<file path="src/rtl/mem_ctrl_pkg.sv">
// Shared types and default widths for the memory request controller.
package mem_ctrl_pkg;

    localparam int DEF_ADDR_W = 2;
    localparam int DEF_DATA_W = 8;

    typedef enum logic [1:0] {
        INIT,
        IDLE,
        RD_WAIT,
        RSP
    } state_t;

endpackage

</file>
<file path="src/rtl/rd_lat_pipe.sv">
// Delays the single-cycle mem_rd_en pulse by READ_LAT edges to produce the
// strobe that marks the edge at which mem_r_data is valid for capture.
module rd_lat_pipe #(
    parameter int READ_LAT = 1
) (
    input  logic clk,
    input  logic rst,
    input  logic rd_pulse,
    output logic cap_strobe
);

    logic [READ_LAT-1:0] pipe_reg;
    logic [READ_LAT-1:0] pipe_next;

    genvar gi;
    generate
        for (gi = 0; gi < READ_LAT; gi++) begin : g_stage
            if (gi == 0) begin : g_head
                assign pipe_next[gi] = rd_pulse;
            end else begin : g_tail
                assign pipe_next[gi] = pipe_reg[gi-1];
            end
        end
    endgenerate

    // Clearing on reset drops any read still in flight.
    always_ff @(posedge clk) begin
        if (!rst) begin
            pipe_reg <= '0;
        end else begin
            pipe_reg <= pipe_next;
        end
    end

    assign cap_strobe = pipe_reg[READ_LAT-1];

endmodule

</file>
<file path="src/rtl/mem_req_ctrl.sv">
// Request/response front end for a simple synchronous memory: zero-fills the
// memory after reset, then serves one write per cycle or one read at a time.
module mem_req_ctrl
    import mem_ctrl_pkg::*;
#(
    parameter int ADDR_W   = DEF_ADDR_W,
    parameter int DATA_W   = DEF_DATA_W,
    parameter int READ_LAT = 1,
    parameter int INIT_EN  = 1
) (
    input  logic              clk,
    input  logic              rst,
    input  logic              req_valid,
    output logic              req_ready,
    input  logic              req_we,
    input  logic [ADDR_W-1:0] req_addr,
    input  logic [DATA_W-1:0] req_wdata,
    output logic              rsp_valid,
    input  logic              rsp_ready,
    output logic [DATA_W-1:0] rsp_rdata,
    output logic [ADDR_W-1:0] mem_addr,
    output logic              mem_wr_en,
    output logic              mem_rd_en,
    output logic [DATA_W-1:0] mem_w_data,
    input  logic [DATA_W-1:0] mem_r_data,
    output logic              init_done
);

    localparam logic [ADDR_W-1:0] LAST_ADDR = '1;

    state_t            state_reg;
    logic [ADDR_W-1:0] init_cnt_reg;
    logic              req_ready_reg;
    logic              rsp_valid_reg;
    logic [DATA_W-1:0] rsp_rdata_reg;
    logic [ADDR_W-1:0] mem_addr_reg;
    logic              mem_wr_en_reg;
    logic              mem_rd_en_reg;
    logic [DATA_W-1:0] mem_w_data_reg;
    logic              init_done_reg;
    logic              cap_strobe;

    rd_lat_pipe #(
        .READ_LAT (READ_LAT)
    ) u_rd_lat_pipe (
        .clk        (clk),
        .rst        (rst),
        .rd_pulse   (mem_rd_en_reg),
        .cap_strobe (cap_strobe)
    );

    always_ff @(posedge clk) begin
        if (!rst) begin
            state_reg      <= (INIT_EN != 0) ? INIT : IDLE;
            init_cnt_reg   <= '0;
            req_ready_reg  <= 1'b0;
            rsp_valid_reg  <= 1'b0;
            rsp_rdata_reg  <= '0;
            mem_addr_reg   <= '0;
            mem_wr_en_reg  <= 1'b0;
            mem_rd_en_reg  <= 1'b0;
            mem_w_data_reg <= '0;
            init_done_reg  <= 1'b0;
        end else begin
            // Memory strobes are single-cycle pulses unless re-armed below.
            mem_wr_en_reg <= 1'b0;
            mem_rd_en_reg <= 1'b0;

            case (state_reg)
                INIT: begin
                    // Leave only once the last address has been on the bus.
                    if (mem_wr_en_reg && (mem_addr_reg == LAST_ADDR)) begin
                        state_reg     <= IDLE;
                        init_done_reg <= 1'b1;
                        req_ready_reg <= 1'b1;
                    end else begin
                        mem_wr_en_reg  <= 1'b1;
                        mem_addr_reg   <= init_cnt_reg;
                        mem_w_data_reg <= '0;
                        init_cnt_reg   <= init_cnt_reg + 1'b1;
                    end
                end

                IDLE: begin
                    init_done_reg <= 1'b1;
                    req_ready_reg <= 1'b1;
                    if (req_valid && req_ready_reg) begin
                        mem_addr_reg <= req_addr;
                        if (req_we) begin
                            mem_wr_en_reg  <= 1'b1;
                            mem_w_data_reg <= req_wdata;
                        end else begin
                            mem_rd_en_reg <= 1'b1;
                            req_ready_reg <= 1'b0;
                            state_reg     <= RD_WAIT;
                        end
                    end
                end

                RD_WAIT: begin
                    if (cap_strobe) begin
                        rsp_rdata_reg <= mem_r_data;
                        rsp_valid_reg <= 1'b1;
                        state_reg     <= RSP;
                    end
                end

                RSP: begin
                    if (rsp_valid_reg && rsp_ready) begin
                        rsp_valid_reg <= 1'b0;
                        req_ready_reg <= 1'b1;
                        state_reg     <= IDLE;
                    end
                end

                default: begin
                    state_reg     <= IDLE;
                    req_ready_reg <= 1'b0;
                end
            endcase
        end
    end

    assign req_ready  = req_ready_reg;
    assign rsp_valid  = rsp_valid_reg;
    assign rsp_rdata  = rsp_rdata_reg;
    assign mem_addr   = mem_addr_reg;
    assign mem_wr_en  = mem_wr_en_reg;
    assign mem_rd_en  = mem_rd_en_reg;
    assign mem_w_data = mem_w_data_reg;
    assign init_done  = init_done_reg;

endmodule

</file>
<file path="config.mk">
export PLATFORM = ihp-sg13g2
export DESIGN_NAME = mem_req_ctrl
export DESIGN_NICKNAME = d
export VERILOG_FILES = /design/src/rtl/mem_ctrl_pkg.sv /design/src/rtl/rd_lat_pipe.sv /design/src/rtl/mem_req_ctrl.sv
export SDC_FILE = /design/constraint.sdc
export NUM_CORES = 1
export LEC_CHECK = 0
export BUFFER_PORTS_ARGS = -buffer_cell sg13g2_buf_2
export CAP_MARGIN = 0
export CELL_PAD_IN_SITES_DETAIL_PLACEMENT = 1
export CELL_PAD_IN_SITES_GLOBAL_PLACEMENT = 1
export CORE_MARGIN = 35
export CORE_UTILIZATION = 41
export DETAILED_ROUTE_END_ITERATION = 10
export PLACE_DENSITY_LB_ADDON = 0.1
export SLEW_MARGIN = 20
export SYNTH_ARGS = -nofsm -noshare
export SYNTH_HDL_FRONTEND = slang
export SYNTH_SLANG_ARGS = --single-unit
</file>
<file path="constraint.sdc">
create_clock -name clk -period 1.2 [get_ports clk]
set_input_delay 0.24 -clock clk [delete_from_list [all_inputs] [get_ports clk]]
set_output_delay 0.24 -clock clk [all_outputs]
set_load 0.1 [all_outputs]
</file>
==> results of run 1 <==
## cell usage after synthesis
| cell type | n | area [um^2] |
|---|---|---|
| and2_1 | 31 | 281.2 |
| dfrbpq_1 | 28 | 1372 |
| mux2_1 | 20 | 362.9 |
| buf_2 | 4 | 36.29 |
| o21ai_1 | 4 | 36.29 |
| a21oi_1 | 3 | 27.22 |
| inv_1 | 3 | 16.33 |
| nand3_1 | 3 | 27.22 |
| a22oi_1 | 2 | 21.70 |
| and3_1 | 2 | 25.40 |
| buf_4 | 2 | 29.03 |
| nand2_1 | 2 | 14.52 |
| nand2_2 | 2 | 21.77 |
| nor2b_1 | 2 | 18.14 |
| nor2b_2 | 2 | 25.40 |
| xnor2_1 | 2 | 29.03 |
| a21o_1 | 1 | 12.70 |
| and2_2 | 1 | 10.89 |
| and4_1 | 1 | 14.52 |
| nor2_1 | 1 | 7.258 |
| nor2_2 | 1 | 10.89 |
| tiehi | 1 | 7.258 |
## routing by layer
layer   GRT usage [%]  up-vias  routed length (um)
Metal1              -      542                   -
Metal3          5.818        5                2502
Metal5              0        -                   0
Metal4              0        0                  12
Metal2          7.700      397                2752
## critical path: stages, from the launching register on
cell      delay [ps]
dfrbpq_1         260
nor2_2           120
nand2_2          120
o21ai_1           80
buf_2            180
mux2_1           180
## cell families (layout without fill, tap and decap cells)
kind of cell	after synthesis	in the layout	synth area share, %
and+or+nand+nor	48	48	18.99
DFF	28	28	56.97
muxes	20	20	15.07
AOI/OAI and AO/OA	10	10	4.066
buffers and inverters	9	62	3.391
xor gates and xnor gates	2	2	1.206
other	1	28	0.3014
## power by group
part | switching (uW) | internal (uW)
Clock | 193 | 182
Sequential | 44.3 | 1390
Combinational | 352 | 206
## worst min-delay path by stage
stage,start,to,slack (ps)
detailed placement,mem_rd_en,u_rd_lat_pipe.cap_strobe,270
floorplan,init_cnt_reg[1],init_cnt_reg[1],330
finish,req_valid,mem_rd_en,230
global placement,mem_rd_en,u_rd_lat_pipe.cap_strobe,260
global route,req_valid,mem_rd_en,210
CTS,req_valid,mem_rd_en,220
## cells in the final DEF, fill, tap and decap left out
cell type / count
nor2_2: 1
and3_1: 2
inv_1: 3
xnor2_1: 2
buf_4: 5
tiehi: 28
nand2_2: 2
mux2_1: 20
a21oi_1: 3
dfrbpq_1: 25
and4_1: 1
a22oi_1: 2
dfrbpq_2: 3
nand3_1: 3
nor2b_1: 2
nor2b_2: 2
o21ai_1: 4
a21o_1: 1
and2_1: 31
and2_2: 1
buf_2: 46
buf_1: 8
nor2_1: 1
nand2_1: 2
## final cells by class
cell class | instances | area [um^2]
Inverter | 3 | 16.33
Sequential cell | 28 | 1377
Timing Repair Buffer | 51 | 453.6
Clock buffer | 8 | 94.35
Tie cell | 28 | 203.2
Fill cell | 381 | 2390
Multi-Input combinational cell | 80 | 947.1
## per-stage QoR
| step | instances | utilization [%] | worst slack [ps] | instance area (um^2) | total power [uW] |
|---|---|---|---|---|---|
| floorplan | 145 | - | 11.63 | 2609 | 1901 |
| global placement | 190 | 54.68 | 140.7 | 2997 | 2013 |
| detailed placement | 190 | 54.68 | 107.7 | 2997 | 2022 |
| CTS | 198 | 56.41 | 138.1 | 3092 | 2397 |
| global route | 198 | 56.41 | 61.03 | 3092 | 2463 |
| finish | 198 | 56.41 | 134.3 | 3092 | 2373 |
==> results.py, run 1 <==
metrics = {
    "status": {
        "outcome": "finished, final reports clean",
    },
    "clocking": {
        "clk_latency_ps": 190,
        "cts_sinks": 28,
        "postCtsSetupBuffers": 0,
        "root_buffer": "buf_4",
        "clkTransAtPathRegs_ps": 50,
        "cts_tree": "done",
        "cts_resized": 0,
        "cts_hold_buf": 0,
        "numCtsBuffers": 5,
        "htreeDepth": 2,
        "cts_buffer_depth": 2,
    },
    "floorplanning": {
        "start_util_pct": 43.93,
        "taps": 0,
        "core_area_um2": 5481,
        "rows": 19,
        "die_h_um": 146.6,
        "die_x_um": 146.6,
        "die_area_um2": 21500,
        "io_pins": 46,
    },
    "global_route": {
        "track_usage_pct": 3.336,
        "grt_overflow": 0,
        "grt_pass1_wl_um": 7812,
        "grt_max_degree": 9,
        "antenna_found_initial": 0,
        "grt_pass1_vias": 1082,
    },
    "logic_synthesis": {
        "syn_area_um2": 2408,
        "synth_area_per_cell_um2": 20.40,
        "ys_types": 22,
        "synth_warnings": 1,
        "synth_seq_cells": 28,
        "synth_cells": 118,
        "ys_seq_area_share_pct": 56.97,
    },
    "min_path": {
        "worstHoldPathCells": 2,
        "worstHoldPathType": "input port to flop",
    },
    "timing": {
        "hold_viol_final": 0,
        "relSlewSlack_pct": 90.47,
        "drv_fanout": 0,
        "hold_slack_ps": 225.6,
        "fin_tns_setup_ps": 0,
        "finalClockSkew_ps": 4.623,
        "setup-violations-final": 0,
        "fin_crit_sh_pct": 88.81,
        "fmax_mhz": 938.3,
        "min_period_ps": 1066,
        "drv_slew": 0,
        "tightest_slew_ps": 239.0,
        "rsz0062_at_grt": "false",
    },
    "power": {
        "irDropWorstVdd_uv": 3640,
        "p_per_area_nw_per_um2": 767.6,
        "p_leak_uw": 0.1446,
    },
    "critical_path": {
        "critPathLaunch": "state_reg[1]",
        "reg2reg_from": "state_reg[1]",
        "arrival_ps": 1150,
        "worst-path-max-fanout": 8,
        "rr_worst_depth": 5,
        "rrSetupSlack_ps": 130,
        "end_kind": "flop",
        "r2r_end": "mem_w_data[1]",
        "crit_end": "mem_w_data[1]",
        "worstPathRequired_ps": 1280,
        "startpoint_type": "flop",
        "crit_type": "flop to flop",
    },
    "layout": {
        "diodes": 0,
        "nNetsFinal": 220,
        "drive_gt1_share_pct": 30.30,
        "area_growth_syn_to_layout_pct": 28.41,
    },
    "placement": {
        "gp_congestion": 0.5316,
        "port_buffers": 45,
        "dp.final_hpwl_um": 4482,
    },
    "detailed_routing": {
        "vias_per_cell": 4.768,
        "wl_um": 5267,
        "drtAntennaViolNets": 0,
        "avgRoutedWirePerCell_um": 26.60,
        "via_count": 944,
        "drc_errors": 0,
        "first_pass_iters": 3,
        "dr.first_iter.drc_count": 34,
    },
    "run": {
        "drv_cap": 0,
    },
}
(Power assumes the default switching activity.)
==> run 2: changes to the inputs <==
Settings changed: BUFFER_PORTS_ARGS -buffer_cell sg13g2_buf_2 to unset, CORE_UTILIZATION 41 to 48, DONT_BUFFER_PORTS set to 1.
==> run 2 against run 1 <==
Effect of this change:
- first-iteration DRC count is 38% higher
- maximum frequency is 1.1% higher
- global-route usage is 0.14 points higher
- design area is 7.9% lower
- routed wire length is 4.5% lower
- critical path type unchanged
- critical endpoint is now mem_w_data[5]
==> results.py, run 2 (synthesized netlist as in run 1, its figures left out) <==
metrics = {
    "critical_path": {
        "worst-path-max-fanout": 8,
        "cp_slowest_cell": "dfrbpq_1",
        "arrival_ps": 1140,
        "max_stage_delay_ps": 270,
        "end_kind": "flop",
        "worstPathCellList": "nor2_2, nand2_2, o21ai_1, buf_2, mux2_1",
        "worstPathRequired_ps": 1280,
        "crit_type": "flop to flop",
        "startpoint_type": "flop",
    },
    "layout": {
        "final_cell_count_no_fill": 171,
        "final_cell_mix": "and2_1, tiehi, dfrbpq_1",
        "drive_gt1_share_pct": 19.88,
        "diodes": 0,
        "area_growth_syn_to_layout_pct": 18.31,
        "nNetsFinal": 193,
        "final_common_cell": "and2_1",
    },
    "detailed_routing": {
        "wl_metal2_um": 2802,
        "drtAntennaViolNets": 0,
        "drc_errors": 0,
        "via_count": 862,
        "wl_metal4_um": 16,
        "first_pass_iters": 2,
        "top_layer_used": "Metal4",
        "vias_per_cell": 5.041,
        "dr.first_iter.drc_count": 47,
        "routed-wl-metal3_um": 2210,
        "avgRoutedWirePerCell_um": 29.41,
        "wl_um": 5029,
    },
    "timing": {
        "setup-violations-final": 0,
        "drv_slew": 0,
        "fin_tns_setup_ps": 0,
        "hold_viol_final": 0,
        "finalClockSkew_ps": 3.870,
        "min_period_ps": 1054,
        "tightest_slew_ps": 477.5,
        "drv_fanout": 0,
        "hold_slack_ps": 127.7,
        "relSlewSlack_pct": 80.96,
        "fmax_mhz": 949.1,
        "fin_crit_sh_pct": 87.80,
        "rsz0062_at_grt": "false",
    },
    "clocking": {
        "postCtsSetupBuffers": 0,
        "root_buffer": "buf_4",
        "cts_tree": "done",
        "cts_buffer_depth": 2,
        "clk_latency_ps": 190,
        "cts_resized": 0,
        "htreeDepth": 2,
        "numCtsBuffers": 5,
        "cts_sinks": 28,
        "cts_hold_buf": 0,
        "clkTransAtPathRegs_ps": 50,
    },
    "power": {
        "p_leak_uw": 0.1021,
        "power_uw": 2326,
        "irDropWorstVdd_uv": 3712,
        "p_per_area_nw_per_um2": 816.7,
    },
    "global_route": {
        "grt_pass1_vias": 974,
        "track_usage_pct": 3.477,
        "antenna_found_initial": 0,
        "grt_max_degree": 28,
        "grt_pass1_wl_um": 7243,
        "grt_overflow": 0,
    },
    "placement": {
        "gp_congestion": 0.5048,
        "dp.cells": 163,
        "dp.final_hpwl_um": 4241,
        "port_buffers": 0,
    },
    "floorplanning": {
        "rows": 17,
        "die_area_um2": 19830,
        "core_area_um2": 4534,
        "io_pins": 46,
        "taps": 0,
        "start_util_pct": 53.10,
        "die_h_um": 140.8,
        "die_x_um": 140.8,
    },
    "min_path": {
        "worstHoldPathType": "input port to flop",
    },
    "status": {
        "outcome": "finished, final reports clean",
    },
    "run": {
        "drv_cap": 0,
    },
}
## run 2: cell count changes in the layout (fill, tap and decap cells not counted)
cell   previous run  this run
buf_1             8         7
buf_2            46        20
## run 2: layer usage
metal	up-vias	GRT usage, %
Metal3	4	5.573
Metal4	0	0
Metal1	489	-
Metal2	369	8.647
Metal5	-	0
## run 2: where the power goes
part	internal [uW]	switching, uW	total [uW]
combinational	180	345	526
sequential	1400	35.0	1430
clock	182	189	371
total	1760	569	2330
## run 2: worst max-delay path, delay by kind of cell (launching register included)
family / cells / cell delay [ps]
flops: 1 / 270
simple gates: 2 / 230
buf+inv: 1 / 180
mux: 1 / 180
compound gates: 1 / 80
## run 2: worst paths after layout
check	startpoint	to	slack, ps	depth (start not counted)
worst min-delay path	rst	u_rd_lat_pipe.cap_strobe	130	1
worst max-delay path	state_reg[1]	mem_w_data[5]	150	5
worst min register to register	init_cnt_reg[1]	init_cnt_reg[1]	360	2
worst max register to register	state_reg[1]	mem_w_data[5]	150	5
## run 2: stage by stage
stage / area (um^2) / utilization, % / worst slack, ps
3_3_place_gp: 2754 / 60.74 / 185.5
4_1_cts: 2849 / 62.83 / 142.3
2_1_floorplan: 2609 / - / 11.63
5_1_grt: 2849 / 62.83 / 81.15
3_5_place_dp: 2754 / 60.74 / 163.7
6_report: 2849 / 62.83 / 146.4
## run 2: layout make-up
class / count / area (um^2)
multi-input cells: 80 / 947.1
repair buffers: 24 / 210.5
clock buffers: 8 / 94.35
inverters: 3 / 16.33
fillers: 295 / 1686
flip-flops and latches: 28 / 1377
tie cells: 28 / 203.2
